[src/rtl/obi_master_pkg.sv]
// obi_master_pkg: shared types and default widths for the OBI master.
// Holds the transaction FSM state encoding and the default bus widths.
package obi_master_pkg;

  localparam int OBI_ADDR_WIDTH = 32;
  localparam int OBI_DATA_WIDTH = 32;

  typedef enum logic [1:0] {
    IDLE,
    REQ,
    WAIT_R,
    RSP
  } obi_state_e;

endpackage

[src/rtl/obi_master_be.sv]
// obi_master_be: single-outstanding OBI master with byte enables.
// Turns one controller command into one OBI A/R transaction.
//
// Ports:
//   clk_i, reset_i       clock, async active-high reset
//   cmd_*                controller command (valid/ready, we, addr, be, wdata)
//   rsp_*                controller response (valid/ready, rdata, err)
//   obi_req_o/gnt_i      OBI A-channel handshake, addr/we/be/wdata
//   obi_rvalid_i/rready  OBI R-channel handshake, rdata/err
//
// Option: define OBI_MASTER_ALIGN_CHK_EN to reject commands whose byte
// enables touch lanes below the address offset; those go straight to
// a response with rsp_err_o=1 and never reach the bus.
module obi_master_be
  import obi_master_pkg::*;
#(
  parameter int ADDR_WIDTH = OBI_ADDR_WIDTH,
  parameter int DATA_WIDTH = OBI_DATA_WIDTH
) (
  input  logic                    clk_i,
  input  logic                    reset_i,
  input  logic                    cmd_valid_i,
  output logic                    cmd_ready_o,
  input  logic                    cmd_we_i,
  input  logic [ADDR_WIDTH-1:0]   cmd_addr_i,
  input  logic [DATA_WIDTH/8-1:0] cmd_be_i,
  input  logic [DATA_WIDTH-1:0]   cmd_wdata_i,
  output logic                    rsp_valid_o,
  input  logic                    rsp_ready_i,
  output logic [DATA_WIDTH-1:0]   rsp_rdata_o,
  output logic                    rsp_err_o,
  output logic                    obi_req_o,
  input  logic                    obi_gnt_i,
  output logic [ADDR_WIDTH-1:0]   obi_addr_o,
  output logic                    obi_we_o,
  output logic [DATA_WIDTH/8-1:0] obi_be_o,
  output logic [DATA_WIDTH-1:0]   obi_wdata_o,
  input  logic                    obi_rvalid_i,
  output logic                    obi_rready_o,
  input  logic [DATA_WIDTH-1:0]   obi_rdata_i,
  input  logic                    obi_err_i
);

  localparam int BE_W = DATA_WIDTH / 8;

  obi_state_e state_q, state_d;

  logic                  we_q, we_d;
  logic [ADDR_WIDTH-1:0] addr_q, addr_d;
  logic [BE_W-1:0]       be_q, be_d;
  logic [DATA_WIDTH-1:0] wdata_q, wdata_d;
  logic [DATA_WIDTH-1:0] rdata_q, rdata_d;
  logic                  err_q, err_d;

  logic misalign;

`ifdef OBI_MASTER_ALIGN_CHK_EN
  localparam int OFF_W = (BE_W > 1) ? $clog2(BE_W) : 1;

  logic [OFF_W-1:0] off;

  assign off = cmd_addr_i[OFF_W-1:0];

  // A lane below the byte offset cannot be reached within this word.
  always_comb begin
    misalign = 1'b0;
    for (int i = 0; i < BE_W; i++) begin
      if (BE_W > 1 && cmd_be_i[i] && i < int'(off)) begin
        misalign = 1'b1;
      end
    end
  end
`else
  assign misalign = 1'b0;
`endif

  always_ff @(posedge clk_i or posedge reset_i) begin
    if (reset_i) begin
      state_q <= IDLE;
      we_q    <= 1'b0;
      addr_q  <= '0;
      be_q    <= '0;
      wdata_q <= '0;
      rdata_q <= '0;
      err_q   <= 1'b0;
    end else begin
      state_q <= state_d;
      we_q    <= we_d;
      addr_q  <= addr_d;
      be_q    <= be_d;
      wdata_q <= wdata_d;
      rdata_q <= rdata_d;
      err_q   <= err_d;
    end
  end

  always_comb begin
    state_d = state_q;
    we_d    = we_q;
    addr_d  = addr_q;
    be_d    = be_q;
    wdata_d = wdata_q;
    rdata_d = rdata_q;
    err_d   = err_q;
    unique case (state_q)
      IDLE: begin
        if (cmd_valid_i) begin
          we_d    = cmd_we_i;
          addr_d  = cmd_addr_i;
          be_d    = cmd_be_i;
          wdata_d = cmd_we_i ? cmd_wdata_i : '0;
          // A rejected command answers with err and no data.
          rdata_d = '0;
          err_d   = misalign;
          state_d = misalign ? RSP : REQ;
        end
      end
      REQ: begin
        if (obi_gnt_i) state_d = WAIT_R;
      end
      WAIT_R: begin
        if (obi_rvalid_i) begin
          rdata_d = we_q ? '0 : obi_rdata_i;
          err_d   = obi_err_i;
          state_d = RSP;
        end
      end
      RSP: begin
        if (rsp_ready_i) state_d = IDLE;
      end
      default: state_d = IDLE;
    endcase
  end

  assign cmd_ready_o  = (state_q == IDLE);
  assign obi_req_o    = (state_q == REQ);
  assign obi_rready_o = (state_q == WAIT_R);
  assign rsp_valid_o  = (state_q == RSP);

  // Bus and response fields read as zero outside their phase.
  assign obi_addr_o  = obi_req_o ? addr_q : '0;
  assign obi_we_o    = obi_req_o & we_q;
  assign obi_be_o    = obi_req_o ? be_q : '0;
  assign obi_wdata_o = obi_req_o ? wdata_q : '0;
  assign rsp_rdata_o = rsp_valid_o ? rdata_q : '0;
  assign rsp_err_o   = rsp_valid_o & err_q;

endmodule

[config.mk]
export PLATFORM = asap7
export DESIGN_NAME = obi_master_be
export DESIGN_NICKNAME = d
export VERILOG_FILES = /design/src/rtl/obi_master_pkg.sv /design/src/rtl/obi_master_be.sv
export SDC_FILE = /design/constraint.sdc
export NUM_CORES = 1
export LEC_CHECK = 0
export BUFFER_PORTS_ARGS = -buffer_cell BUFx2_ASAP7_75t_R
export CORE_ASPECT_RATIO = 0.9
export CORE_MARGIN = 3
export CORE_UTILIZATION = 56
export CORNER = BC
export CTS_CLUSTER_SIZE = 14
export DETAILED_ROUTE_END_ITERATION = 6
export PLACE_DENSITY_LB_ADDON = 0.25
export SLEW_MARGIN = 40
export SYNTH_ARGS = -nofsm -noshare
export SYNTH_HDL_FRONTEND = slang
export SYNTH_SLANG_ARGS = --single-unit
[constraint.sdc]
# times in ps, capacitances in fF
create_clock -name clk_i -period 510 [get_ports clk_i]
set_input_delay 51 -clock clk_i [delete_from_list [all_inputs] [get_ports clk_i]]
set_output_delay 51 -clock clk_i [all_outputs]
set_load 2 [all_outputs]
[asap7_excerpts/config.mk]
# Excerpt of asap7/config.mk
# The design's config.mk overrides what is set with ?=.
export DONT_USE_CELLS          = *x1p*_ASAP7* *xp*_ASAP7*
export DONT_USE_CELLS          += SDF* ICG*
export MIN_ROUTING_LAYER       ?= M2
export MIN_CLK_ROUTING_LAYER   ?= M4
export MAX_ROUTING_LAYER       ?= M7
[asap7_excerpts/tech.lef]
# Excerpt of asap7/lef/asap7_tech_1x_201209.lef
LAYER M2
  TYPE ROUTING ;
  DIRECTION HORIZONTAL ;
  WIDTH 0.018 ;
  PITCH 0.045 0.036 ;
END M2
LAYER M3
  TYPE ROUTING ;
  DIRECTION VERTICAL ;
  PITCH 0.036 ;
  WIDTH 0.018 ;
END M3
LAYER M4
  TYPE ROUTING ;
  DIRECTION HORIZONTAL ;
  PITCH 0.048 ;
  WIDTH 0.024 ;
END M4
LAYER M5
  TYPE ROUTING ;
  DIRECTION VERTICAL ;
  PITCH 0.048 ;
  WIDTH 0.024 ;
END M5
LAYER M6
  TYPE ROUTING ;
  DIRECTION HORIZONTAL ;
  PITCH 0.064 ;
  WIDTH 0.032 ;
END M6
LAYER M7
  TYPE ROUTING ;
  DIRECTION VERTICAL ;
  PITCH 0.064 ;
  WIDTH 0.032 ;
  TYPE ROUTING ;
  DIRECTION VERTICAL ;
END M7
# Excerpt of asap7/lef/asap7sc7p5t_28_R_1x_220121a.lef
SITE asap7sc7p5t
  CLASS CORE ;
  SIZE 0.054 BY 0.270 ;
END asap7sc7p5t
[asap7_excerpts/setRC.tcl]
# Excerpt of asap7/setRC.tcl
# Resistance in kohm and capacitance in fF, per um of wire. Final timing uses extracted values instead.
set_layer_rc -layer M2 -resistance 4.62311E-02 -capacitance 1.84542E-01
set_layer_rc -layer M3 -resistance 3.63251E-02 -capacitance 1.53955E-01
set_layer_rc -layer M4 -resistance 2.03083E-02 -capacitance 1.89434E-01
set_layer_rc -layer M5 -resistance 1.93005E-02 -capacitance 1.71593E-01
set_layer_rc -layer M6 -resistance 1.18619E-02 -capacitance 1.76146E-01
set_layer_rc -layer M7 -resistance 1.25311E-02 -capacitance 1.47030E-01
set_wire_rc -signal -resistance 3.23151E-02 -capacitance 1.73323E-01
set_wire_rc -clock -resistance 5.13971E-02 -capacitance 1.44549E-01
[asap7_excerpts/cells.lib]
/* An excerpt, not the whole library; the values are those that the flow read. Cells: for some kinds
   of gate, the type with the most total area after synthesis (run 1). Some cells of the worst setup
   path after layout (run 1) are included. Delay tables are given for some arcs of that path, cut to
   the rows and columns near its slews and loads. Units and nominal conditions, the same in each
   file, are given once. Everything else is left out. */
/* asap7/lib/NLDM/asap7sc7p5t_AO_RVT_FF_nldm_211120.lib.gz */
library (asap7sc7p5t_AO_RVT_FF_nldm_211120) {
  delay_model : table_lookup;
  capacitive_load_unit (1,ff);
  leakage_power_unit : "1pW";
  time_unit : "1ps";
  voltage_unit : "1V";
  nom_temperature : 0;
  nom_voltage : 0.77;
  operating_conditions (PVT_0P77V_0C) {
    process : 1;
    temperature : 0;
    voltage : 0.77;
  }
  cell (AO21x1_ASAP7_75t_R) {
    area : 0.08748;
    leakage_power () {
      value : 82.0151;
    }
    pin (Y) {
      direction : output;
      function : "(A1 * A2) + (B)";
    }
    pin (A1) {
      direction : input;
      capacitance : 0.620008;
      rise_capacitance : 0.620008;
      fall_capacitance : 0.611597;
    }
    pin (A2) {
      direction : input;
      capacitance : 0.634173;
      rise_capacitance : 0.634173;
      fall_capacitance : 0.634001;
    }
    pin (B) {
      direction : input;
      capacitance : 0.634463;
      rise_capacitance : 0.626818;
      fall_capacitance : 0.634463;
    }
  }
}
/* asap7/lib/NLDM/asap7sc7p5t_INVBUF_RVT_FF_nldm_220122.lib.gz */
library (asap7sc7p5t_INVBUF_RVT_FF_nldm_211120) {
  lu_table_template (delay_template_7x7_x1) {
    variable_1 : input_net_transition;
    variable_2 : total_output_net_capacitance;
  }
  cell (BUFx2_ASAP7_75t_R) {
    area : 0.0729;
    pin (Y) {
      direction : output;
      function : "A";
      timing () {
        related_pin : "A";
        timing_sense : positive_unate;
        timing_type : combinational;
        cell_fall (delay_template_7x7_x1) {
          index_1 ("10, 20, 40");
          index_2 ("1.44, 2.88");
          values ( \
            "15.033, 17.2451", \
            "18.1586, 20.3794", \
            "22.9131, 25.2633" \
          );
        }
      }
    }
    pin (A) {
      direction : input;
      capacitance : 0.577042;
      rise_capacitance : 0.577042;
      fall_capacitance : 0.576706;
    }
  }
  cell (BUFx3_ASAP7_75t_R) {
    area : 0.08748;
    pin (Y) {
      direction : output;
      function : "A";
      timing () {
        related_pin : "A";
        timing_sense : positive_unate;
        timing_type : combinational;
        cell_rise (delay_template_7x7_x1) {
          index_1 ("5, 10, 20");
          index_2 ("46.08, 92.16");
          values ( \
            "52.1587, 92.8633", \
            "53.6453, 94.3518", \
            "56.3511, 97.0527" \
          );
        }
        cell_fall (delay_template_7x7_x1) {
          index_1 ("80, 160");
          index_2 ("11.52, 23.04, 46.08");
          values ( \
            "37.8172, 47.0131, 64.9496", \
            "47.4446, 56.6964, 74.5096" \
          );
        }
      }
    }
    pin (A) {
      direction : input;
      capacitance : 0.693513;
      rise_capacitance : 0.693366;
      fall_capacitance : 0.693513;
    }
  }
}
/* asap7/lib/NLDM/asap7sc7p5t_OA_RVT_FF_nldm_211120.lib.gz */
library (asap7sc7p5t_OA_RVT_FF_nldm_211120) {
  cell (OA21x2_ASAP7_75t_R) {
    area : 0.10206;
    leakage_power () {
      value : 118.393;
    }
    pin (Y) {
      direction : output;
      function : "(A1 * B) + (A2 * B)";
    }
    pin (A1) {
      direction : input;
      capacitance : 0.618357;
      rise_capacitance : 0.61012;
      fall_capacitance : 0.618357;
    }
    pin (A2) {
      direction : input;
      capacitance : 0.64849;
      rise_capacitance : 0.64849;
      fall_capacitance : 0.648421;
    }
    pin (B) {
      direction : input;
      capacitance : 0.636321;
      rise_capacitance : 0.636321;
      fall_capacitance : 0.629252;
    }
  }
}
/* asap7/lib/NLDM/asap7sc7p5t_SIMPLE_RVT_FF_nldm_211120.lib.gz */
library (asap7sc7p5t_SIMPLE_RVT_FF_nldm_250407) {
  lu_table_template (delay_template_7x7) {
    variable_1 : input_net_transition;
    variable_2 : total_output_net_capacitance;
  }
  cell (AND3x1_ASAP7_75t_R) {
    area : 0.08748;
    cell_leakage_power : 64.4823;
    leakage_power () {
      value : 64.4823;
    }
    pin (Y) {
      direction : output;
      function : "(A * B * C)";
    }
    pin (A) {
      direction : input;
      capacitance : 0.653322;
      rise_capacitance : 0.652422;
      fall_capacitance : 0.653322;
    }
    pin (B) {
      direction : input;
      capacitance : 0.612447;
      rise_capacitance : 0.612447;
      fall_capacitance : 0.601276;
    }
    pin (C) {
      direction : input;
      capacitance : 0.645417;
      rise_capacitance : 0.645417;
      fall_capacitance : 0.633478;
    }
  }
  cell (NAND2x1_ASAP7_75t_R) {
    area : 0.08748;
    pin (Y) {
      direction : output;
      function : "(!A) + (!B)";
      timing () {
        related_pin : "A";
        timing_sense : negative_unate;
        timing_type : combinational;
        cell_rise (delay_template_7x7) {
          index_1 ("20, 40, 80, 160");
          index_2 ("0.72, 1.44");
          values ( \
            "12.2943, 14.6909", \
            "16.4925, 19.5726", \
            "22.6271, 26.6672", \
            "31.9254, 37.2873" \
          );
        }
      }
    }
    pin (A) {
      direction : input;
      capacitance : 1.07898;
      rise_capacitance : 1.07898;
      fall_capacitance : 1.04531;
    }
    pin (B) {
      direction : input;
      capacitance : 1.08055;
      rise_capacitance : 1.07894;
      fall_capacitance : 1.08055;
    }
  }
  cell (NOR2x1_ASAP7_75t_R) {
    area : 0.08748;
    cell_leakage_power : 45.8729;
    leakage_power () {
      value : 45.8729;
    }
    pin (Y) {
      direction : output;
      function : "(!A * !B)";
      timing () {
        related_pin : "B";
        timing_sense : negative_unate;
        timing_type : combinational;
        cell_fall (delay_template_7x7) {
          index_1 ("80, 160");
          index_2 ("0.72, 1.44");
          values ( \
            "14.1667, 18.6409", \
            "18.2503, 24.149" \
          );
        }
      }
    }
    pin (A) {
      direction : input;
      capacitance : 1.08944;
      rise_capacitance : 1.05275;
      fall_capacitance : 1.08944;
    }
    pin (B) {
      direction : input;
      capacitance : 1.10419;
      rise_capacitance : 1.10419;
      fall_capacitance : 1.10223;
    }
  }
}
/* asap7/lib/NLDM/asap7sc7p5t_SEQ_RVT_FF_nldm_220123.lib */
library (asap7sc7p5t_SEQ_RVT_FF_nldm_220123) {
  lu_table_template (delay_template_7x7) {
    variable_1 : input_net_transition;
    variable_2 : total_output_net_capacitance;
  }
  cell (DFFASRHQNx1_ASAP7_75t_R) {
    area : 0.37908;
    leakage_power () {
      value : 190.671;
    }
    pin (QN) {
      direction : output;
      function : "IQN";
      timing () {
        related_pin : "CLK";
        timing_sense : non_unate;
        timing_type : rising_edge;
        cell_fall (delay_template_7x7) {
          index_1 ("20, 40");
          index_2 ("11.52, 23.04");
          values ( \
            "76.2625, 103.966", \
            "80.4174, 108.155" \
          );
        }
      }
    }
    pin (CLK) {
      direction : input;
      capacitance : 0.503152;
      rise_capacitance : 0.503152;
      fall_capacitance : 0.502958;
    }
    pin (D) {
      direction : input;
      capacitance : 0.623429;
      rise_capacitance : 0.623429;
      fall_capacitance : 0.620511;
    }
    pin (RESETN) {
      direction : input;
      capacitance : 0.802909;
      rise_capacitance : 0.802909;
      fall_capacitance : 0.800303;
    }
    pin (SETN) {
      direction : input;
      capacitance : 1.16446;
      rise_capacitance : 1.16211;
      fall_capacitance : 1.16446;
    }
    ff (IQN,IQNN) {
      clear : "!SETN";
      clocked_on : "CLK";
      next_state : "!D";
      preset : "!RESETN";
    }
  }
}
* Cells and area after synthesis (run 1), for the excerpt's cell types
** Instances and area
- DFFASRHQNx1 :: number 104, area of all instances 39.424 µm²
- AND3x1 :: number 67, area of all instances 5.861 µm²
- AO21x1 :: number 67, area of all instances 5.861 µm²
- NOR2x1 :: number 61, area of all instances 5.336 µm²
- OA21x2 :: number 40, area of all instances 4.082 µm²
- NAND2x1 :: number 41, area of all instances 3.587 µm²
- BUFx2 :: number 32, area of all instances 2.333 µm²
- BUFx3 :: number 12, area of all instances 1.050 µm²
- other types (12) :: number 125, area of all instances 9.871 µm²
- total :: number 549, area of all instances 77.405 µm²

* Cell delays on the worst setup path of the routed design (run 1)
With extracted wires. A load is pins plus wire; the timer also models wire resistance, so a delay can differ from the table's value at that load.
** Launch
- Path kind :: reg2out
- Clock arrival at the launching flip-flop :: 49.9 ps
** Arcs
- DFFASRHQNx1 :: timing arc CLK->QN, edge in and out rise->fall, wire delay to the input 0.0 ps, slew at the input 22.3 ps, fanout 16, output load 14.37 fF, cell delay 82.9 ps
- BUFx3 :: timing arc A->Y, edge in and out fall->fall, wire delay to the input 0.5 ps, slew at the input 84.5 ps, fanout 26, output load 20.55 fF, cell delay 40.4 ps
- NAND2x1 :: timing arc A->Y, edge in and out fall->rise, wire delay to the input 7.6 ps, slew at the input 49.3 ps, fanout 1, output load 0.78 fF, cell delay 18.2 ps
- BUFx3 :: timing arc A->Y, edge in and out rise->rise, wire delay to the input 0.1 ps, slew at the input 18.5 ps, fanout 38, output load 46.16 fF, cell delay 48.1 ps
- NOR2x1 :: timing arc B->Y, edge in and out rise->fall, wire delay to the input 17.2 ps, slew at the input 116.2 ps, fanout 1, output load 0.78 fF, cell delay 16.4 ps
- BUFx2 :: timing arc A->Y, edge in and out fall->fall, wire delay to the input 0.1 ps, slew at the input 21.5 ps, fanout 1, output load 2.34 fF, cell delay 19.8 ps
** At the end point
- Arrival :: 301.4 ps
- Required time :: 459.0 ps
- Slack :: 157.6 ps

==> impl_metrics.py, run 1 <==
metrics = {
    "final_layout": {
        "fin_cells": 920,
        "diodes": 0,
        "seq_area_sq_um": 39.4,
        "fillers": 705,
        "final_layout_size_suffix_gt1_frac": 0.352,
        "syn_to_final_growth_pct": 27.6,
        "finish.utilization": 0.739,
        "multiInputGateArea_sq_um": 30.6,
        "nets": 943,
    },
    "drt": {
        "drcViolationCount": 0,
        "ant_nets": 0,
        "wl_per_cell_um": 2.38,
        "vias": 6100,
        "vias_per_cell": 6.63,
        "finalWirelength_um": 2190,
        "drtIter0Drc": 199,
        "first_pass_iters": 4,
    },
    "floorplanning": {
        "die_h_um": 17.2,
        "dieArea_sq_um": 315,
        "std_cell_rows": 40,
        "num_io_pins": 214,
        "die_w_um": 18.4,
        "core_area_sq_um": 134,
        "initial_core_util": 0.580,
    },
    "setup_path": {
        "critical_path.startpoint_type": "flop",
        "required_ps": 459,
        "cp_data_arrival_time_ps": 301,
        "crit_fanout": 38,
        "critPathCaptureType": "output pin",
        "rrSetupSlack_ps": 208,
        "r2r_cells": 4,
        "criticalPathCategory": "flop to output pin",
    },
    "clock_network": {
        "clockBufferDepth": 2,
        "h-tree-depth": 3,
        "insertion_delay_ps": 50,
        "postCtsSetupRepairBufs": 0,
        "path_clk_slew_ps": 23,
        "holdBufCountCts": 0,
        "cts_resized": 0,
        "cts.sinks": 104,
        "cts_tree": "done",
        "cts_made_buffers": 9,
        "clockRootBuffer": "BUFx4",
    },
    "yosys": {
        "synth_ff_type": "DFFASRHQNx1",
        "yosysWarnings": 1,
        "avgSynthCellArea_sq_um": 0.141,
        "synth_area_sq_um": 77.4,
        "synthDistinctLibCells": 20,
        "synth-seq-cells": 104,
        "async_flop_share": 1.00,
        "yosysSeqAreaShare": 0.509,
        "synthCells": 549,
    },
    "grt": {
        "grt_pass1_wl_um": 3260,
        "grt_pass1_vias": 5645,
        "gr-usage-all-layers": 0.0810,
        "grt_max_degree": 71,
        "overflow": 0,
    },
    "timing": {
        "fmax_mhz": 2840,
        "timing.final.crit_share": 0.691,
        "hold_ws_ps": 4.73,
        "finClkSkew_ps": 3.79,
        "setup_viol": 0,
        "post-route-min-period_ps": 352,
        "drv_slew": 0,
        "hold_viol": 0,
        "slew_headroom": 0.436,
        "grt_setup_unrepaired": "false",
        "setup_tns_ps": 0,
        "worst_pin_slew_ps": 181,
    },
    "run_status": {
        "status": "complete, no violations",
    },
    "placement": {
        "place_inst": 900,
        "place.gp.congestion": 0.539,
        "hpwl_um": 1680,
        "io_buffer_count": 213,
    },
    "worst_hold_path": {
        "hold_path.class": "primary input to asynchronous set/reset pin",
    },
    "pwr": {
        "peakVddDrop_mv": 4.64,
        "p_leak_nw": 46.5,
        "p_per_area_nw_per_um2": 15000,
    },
    "job": {
        "cap_violations": 0,
    },
}
[synth_stat cells, types with 2 or more instances]
library cell / n / area [sq um]
BUFx3: 12 / 1.05
NAND2x1: 41 / 3.59
BUFx2: 32 / 2.33
BUFx6f: 6 / 0.875
AND2x2: 2 / 0.175
AO21x1: 67 / 5.86
NOR2x1: 61 / 5.34
AND3x1: 67 / 5.86
DFFASRHQNx1: 104 / 39.4
NOR2x2: 9 / 1.31
OA21x2: 40 / 4.08
AND5x1: 32 / 3.73
INVx1: 68 / 2.97
INVx2: 2 / 0.117
[layer usage]
metal | routed length (um) | track usage
M2 | 642 | 0.150
M3 | 861 | 0.132
M4 | 422 | 0.0684
M5 | 259 | 0.0571
M6 | 0 | 0
M7 | 0 | 0
[placed cells by master (no fill, tap or decap), drive strengths merged]
master and count:
BUF 234, DFFASRHQN 104, TIEHI 104, INV 74
NOR2 70, AND3 67, AO21 67, NAND2 42
OA21 40, AND5 32, AND2 3, OAI22 1
OA211 1, OR2 1
[worst max-delay path, cell delays in order (launching register included)]
cell and delay [ps]:
DFFASRHQNx1 83, BUFx3 40, NAND2x1 18, BUFx3 48
NOR2x1 16, BUFx2 20
[power breakdown]
group / switching, W / leakage (nW) / internal, W
Combinational: 0.000399 / 33.4 / 0.000329
Sequential: 0.000112 / 11.7 / 0.000463
Clock: 0.000102 / 1.40 / 0.0000756
[cell type report]
type / count / area share
flip-flops and latches: 104 / 0.399
inverters: 70 / 0.0316
repair buffers: 222 / 0.172
well taps: 80 / 0.0236
clock inverters: 4 / 0.00310
multi-input cells: 324 / 0.310
tie cells: 104 / 0.0461
clock buffers: 12 / 0.0148
[worst paths after layout]
check | from | to
max | state_q[1] | obi_be_o[0]
min | reset_i | addr_q[0]
max reg2reg | state_q[1] | addr_q[30]
min reg2reg | err_q | err_q
max in group asynchronous | reset_i | addr_q[18]
min in group clk_i | cmd_addr_i[27] | addr_q[27]
[state kept, by name, indices dropped and copies added (netlist names)]
register,cells
addr_q,32
rdata_q,32
wdata_q,32
be_q,4
state_q,2
err_q,1
we_q,1
[metrics by stage]
| stage | worst slack, ps | power (W) | instance area (sq um) |
|---|---|---|---|
| 2_1_floorplan | 268 | 0.00117 | 81.9 |
| 3_3_place_gp | 226 | 0.00130 | 96.0 |
| 3_5_place_dp | 220 | 0.00131 | 96.0 |
| 4_1_cts | 161 | 0.00148 | 97.8 |
| 5_1_grt | 149 | 0.00154 | 98.7 |
| 6_report | 158 | 0.00148 | 98.7 |
[cell families (layout without fill, tap and decap cells)]
logic type / Yosys count / count (layout) / synth area share
compound gates: 109 / 109 / 0.132
buf+inv: 120 / 308 / 0.0949
flops: 104 / 104 / 0.509
other cells: 1 / 104 / 0.000565
simple gates: 215 / 215 / 0.263
(Power assumes the default switching activity.)
==> run 2, diff against run 1 <==
CORE_UTILIZATION = 47   (was 56)
clock period = 300 ps   (was 510 ps; I/O delays follow)
==> impl_metrics.py, run 2 (synthesis gave the netlist of run 1 again) <==
metrics = {
    "timing": {
        "hold_viol": 0,
        "timing.final.crit_share": 0.911,
        "worst_pin_slew_ps": 118,
        "drv_slew": 0,
        "setup_tns_ps": 0,
        "post-route-min-period_ps": 273,
        "finClkSkew_ps": 2.99,
        "setup_viol": 0,
        "slew_headroom": 0.630,
        "grt_setup_unrepaired": "false",
        "fmax_mhz": 3660,
    },
    "floorplanning": {
        "initial_core_util": 0.483,
        "core_area_sq_um": 160,
        "std_cell_rows": 44,
        "num_io_pins": 214,
        "die_w_um": 19.5,
        "die_h_um": 18.2,
        "dieArea_sq_um": 355,
    },
    "drt": {
        "vias": 6462,
        "drtIter0Drc": 200,
        "ant_nets": 0,
        "wl_per_cell_um": 2.29,
        "first_pass_iters": 4,
        "drcViolationCount": 0,
        "vias_per_cell": 6.46,
        "finalWirelength_um": 2300,
    },
    "clock_network": {
        "cts.sinks": 104,
        "clockRootBuffer": "BUFx4",
        "postCtsSetupRepairBufs": 0,
        "insertion_delay_ps": 49,
        "holdBufCountCts": 70,
        "path_clk_slew_ps": 23,
        "clockBufferDepth": 2,
        "cts_made_buffers": 9,
        "h-tree-depth": 3,
        "cts_tree": "done",
        "cts_resized": 0,
    },
    "setup_path": {
        "critPathCaptureType": "output pin",
        "reg2reg_from": "state_q[1]",
        "critical_path.startpoint_type": "flop",
        "cp_data_arrival_time_ps": 243,
        "crit_path_top_delay_cell": "DFFASRHQNx1",
        "crit_fanout": 37,
        "r2r_end": "rdata_q[12]",
        "criticalPathCategory": "flop to output pin",
        "path_cells": "INVx1 > BUFx3 > AND3x1 > BUFx2",
        "rrSetupSlack_ps": 69,
        "slowest_delay_ps": 74,
        "r2r_cells": 5,
        "required_ps": 270,
    },
    "final_layout": {
        "nets": 1016,
        "layout_commonest_cell": "BUFx2",
        "final_cell_mix": "284 x BUFx2, 104 x DFFASRHQNx1, 104 x TIEHIx1",
        "top_regs": "addr_q: 32 flops, rdata_q: 32 flops, wdata_q: 32 flops",
        "diodes": 0,
        "final_layout_size_suffix_gt1_frac": 0.404,
        "syn_to_final_growth_pct": 34.4,
    },
    "pwr": {
        "peakVddDrop_mv": 7.65,
        "power.total_w": 0.00255,
        "p_per_area_nw_per_um2": 24500,
        "p_leak_nw": 49.5,
    },
    "grt": {
        "grt_pass1_wl_um": 3400,
        "grt_pass1_vias": 6042,
        "overflow": 0,
        "grt_max_degree": 73,
        "gr-usage-all-layers": 0.0763,
    },
    "worst_hold_path": {
        "min_path_cells": 3,
        "holdPathEnd": "addr_q[8]",
        "hold_path.class": "primary input to flop",
        "hold_path_startpoint": "cmd_addr_i[8]",
    },
    "job": {
        "cap_violations": 0,
    },
    "placement": {
        "io_buffer_count": 213,
        "hpwl_um": 1710,
        "place.gp.congestion": 0.554,
    },
    "run_status": {
        "status": "complete, no violations",
    },
}
[run 2: worst max-delay path: cells and delay by family, from the launching register on]
family / cells / cell delay [ps]
and+or+nand+nor: 1 / 27
DFF: 1 / 74
buffers and inverters: 3 / 75
[run 2: final cells by class]
| cell class | instances | area (sq um) |
|---|---|---|
| Fill cell | 878 | 56.4 |
| Sequential cell | 104 | 39.4 |
| Multi-Input combinational cell | 324 | 30.6 |
| Timing Repair Buffer | 295 | 21.9 |
| Tie cell | 104 | 4.55 |
| Inverter | 70 | 3.11 |
| Tap cell | 88 | 2.57 |
| Clock buffer | 13 | 1.57 |
| Clock inverter | 3 | 0.277 |
[run 2: power by group]
part           internal, W  switching, W
registers         0.000787      0.000180
logic             0.000569      0.000702
clock network     0.000136      0.000175
total              0.00149       0.00106
[run 2: through the flow]
stage / cells / instance area, sq um / hold WS, ps / setup WS, ps / util
final: 1001 / 104 / 3.25 / 26.6 / 0.648
after global routing: 1001 / 104 / 0.108 / 18.4 / 0.648
after CTS: 1001 / 104 / 1.17 / 33.4 / 0.648
after detailed placement: 915 / 97.0 / 43.8 / 73.3 / 0.605
after global placement: 915 / 97.0 / 42.4 / 77.5 / 0.605
after floorplan: 652 / 81.9 / 34.9 / 78.7 / -
[run 2: worst max-delay path by stage]
stage                      endpoint  slack [ps]  startpoint  depth (start not counted)
global route         obi_addr_o[29]          18  state_q[0]                          5
detailed placement      rdata_q[10]          73  state_q[1]                          5
CTS                  obi_wdata_o[4]          33  state_q[0]                          4
floorplan                 addr_q[0]          79     reset_i                          1
finish              obi_wdata_o[11]          27  state_q[0]                          4
global placement        rdata_q[10]          77  state_q[1]                          5
[run 2: metal layers]
metal	share of wire	routed length (um)	global-route usage
M2	0.31	705	0.142
M3	0.43	986	0.138
M4	0.16	378	0.0546
M5	0.099	227	0.0438
M6	0	0	0
M7	0	0	0
==> run 3, diff against run 2 <==
BUFFER_PORTS_ARGS = unset   (was -buffer_cell BUFx2_ASAP7_75t_R)
CORE_UTILIZATION = 57   (was 47)
DONT_BUFFER_PORTS = 1   (was unset)
==> impl_metrics.py, run 3 (synthesis gave the netlist of run 1 again) <==
metrics = {
    "clock_network": {
        "h-tree-depth": 3,
        "cts_resized": 0,
        "cts_tree": "done",
        "insertion_delay_ps": 49,
        "cts_made_buffers": 9,
        "clockBufferDepth": 2,
        "cts.sinks": 104,
        "holdBufCountCts": 151,
        "postCtsSetupRepairBufs": 0,
        "clockRootBuffer": "BUFx4",
        "path_clk_slew_ps": 21,
    },
    "pwr": {
        "p_per_area_nw_per_um2": 26600,
        "p_leak_nw": 47.9,
        "peakVddDrop_mv": 8.17,
    },
    "setup_path": {
        "required_ps": 270,
        "r2r_end": "addr_q[30]",
        "critPathCaptureType": "output pin",
        "crit_path_top_delay_cell": "DFFASRHQNx1",
        "r2r_cells": 5,
        "path_buf_inv": 3,
        "slowest_delay_ps": 70,
        "cp_data_arrival_time_ps": 254,
        "path_cells": "INVx1 > NAND2x1 > BUFx6f > NOR2x1 > BUFx3",
        "criticalPathCategory": "flop to output pin",
        "reg2reg_from": "state_q[1]",
        "crit_fanout": 31,
        "rrSetupSlack_ps": 69,
        "crit_family": "flip-flops",
        "critical_path.startpoint_type": "flop",
    },
    "final_layout": {
        "top_regs": "addr_q: 32 flops, rdata_q: 32 flops, wdata_q: 32 flops",
        "fin_cells": 933,
        "final_cell_area_sq_um": 100,
        "nets": 956,
        "syn_to_final_growth_pct": 29.3,
        "final_cell_mix": "186 x BUFx2, 104 x DFFASRHQNx1, 104 x TIEHIx1",
        "final_layout_size_suffix_gt1_frac": 0.362,
        "layout_commonest_cell": "BUFx2",
        "diodes": 0,
    },
    "placement": {
        "placed_area_sq_um": 84.8,
        "io_buffer_count": 0,
        "place.gp.congestion": 0.562,
        "place_inst": 733,
        "hpwl_um": 1620,
    },
    "job": {
        "cap_violations": 0,
    },
    "timing": {
        "grt_setup_unrepaired": "false",
        "setup_viol": 0,
        "slew_headroom": 0.423,
        "drv_slew": 0,
        "setup_tns_ps": 0,
        "fmax_mhz": 3520,
        "post-route-min-period_ps": 284,
        "hold_viol": 0,
        "finClkSkew_ps": 2.98,
        "worst_pin_slew_ps": 185,
        "timing.final.crit_share": 0.947,
    },
    "drt": {
        "vias_per_cell": 6.98,
        "ant_nets": 0,
        "finalWirelength_um": 2340,
        "wl_per_cell_um": 2.51,
        "drtIter0Drc": 241,
        "vias": 6515,
        "drcViolationCount": 0,
        "first_pass_iters": 4,
    },
    "grt": {
        "grt_pass1_vias": 5820,
        "grt_pass1_wl_um": 3340,
        "gr-usage-all-layers": 0.0852,
        "overflow": 0,
        "grt_max_degree": 105,
    },
    "floorplanning": {
        "std_cell_rows": 40,
        "num_io_pins": 214,
        "die_h_um": 17.1,
        "core_area_sq_um": 132,
        "dieArea_sq_um": 312,
        "die_w_um": 18.3,
        "initial_core_util": 0.585,
    },
    "worst_hold_path": {
        "hold_path_startpoint": "obi_rvalid_i",
        "min_path_cells": 2,
        "hold_path.class": "primary input to flop",
        "holdPathEnd": "rdata_q[19]",
    },
    "run_status": {
        "status": "complete, no violations",
    },
}
-- run 3: cell types whose count changed in the layout (fill, tap and decap cells not counted), sizes merged --
| cell | change |
|---|---|
| BUF | -58 |
| INV | -2 |
-- run 3: power by group --
part	internal, W	leakage [nW]	total (W)	switching, W
registers	0.000788	11.7	0.000986	0.000198
logic	0.000648	34.7	0.00136	0.000713
clock network	0.000150	1.52	0.000313	0.000164
total	0.00159	47.9	0.00266	0.00108
-- run 3: how the worst max path moves through the flow --
stage | to | slack [ps] | from | depth (start not counted)
finish | obi_addr_o[29] | 16 | state_q[0] | 5
global route | obi_addr_o[29] | 9 | state_q[0] | 5
CTS | obi_we_o | 19 | state_q[0] | 5
detailed placement | obi_we_o | 75 | state_q[0] | 5
global placement | obi_we_o | 77 | state_q[0] | 5
floorplan | addr_q[0] | 79 | reset_i | 1
-- run 3: worst reg2reg max path, delay by kind of cell, from the launching register on --
kind                   cells  stage delay [ps]
buffers and inverters      2               56
AO/OA/AOI/OAI              1               27
flip-flops                 1               71
AND/OR/NAND/NOR            2               64
-- run 3: final cells by class --
| type | instances | area (sq um) |
|---|---|---|
| clock buffer | 15 | 1.82 |
| fill | 626 | 32.3 |
| tie | 104 | 4.55 |
| timing repair buffer | 235 | 18.2 |
| sequential | 104 | 39.4 |
| tap | 80 | 2.33 |
| inverter | 70 | 3.11 |
| clock inverter | 1 | 0.0875 |
| multi-input combinational | 324 | 30.6 |
-- run 3: routing by layer --
| metal | global-route usage | routed length (um) | vias to the layer above |
|---|---|---|---|
| M5 | 0.0487 | 225 | 0 |
| M3 | 0.157 | 1030 | 725 |
| M2 | 0.153 | 634 | 3345 |
| M1 | - | - | 2297 |
| M4 | 0.0652 | 450 | 148 |
| M7 | 0 | 0 | - |
| M6 | 0 | 0 | 0 |
-- run 3: stage by stage --
stage | worst slack [ps] | hold WS (ps) | power, W | util
after CTS | 18.6 | -8.08 | 0.00264 | 0.738
after global placement | 77.4 | 35.0 | 0.00216 | 0.640
after global routing | 9.00 | -0.122 | 0.00275 | 0.756
after detailed placement | 75.4 | 35.1 | 0.00218 | 0.640
final | 16.0 | 3.23 | 0.00266 | 0.756
after floorplan | 78.7 | 34.9 | 0.00198 | -
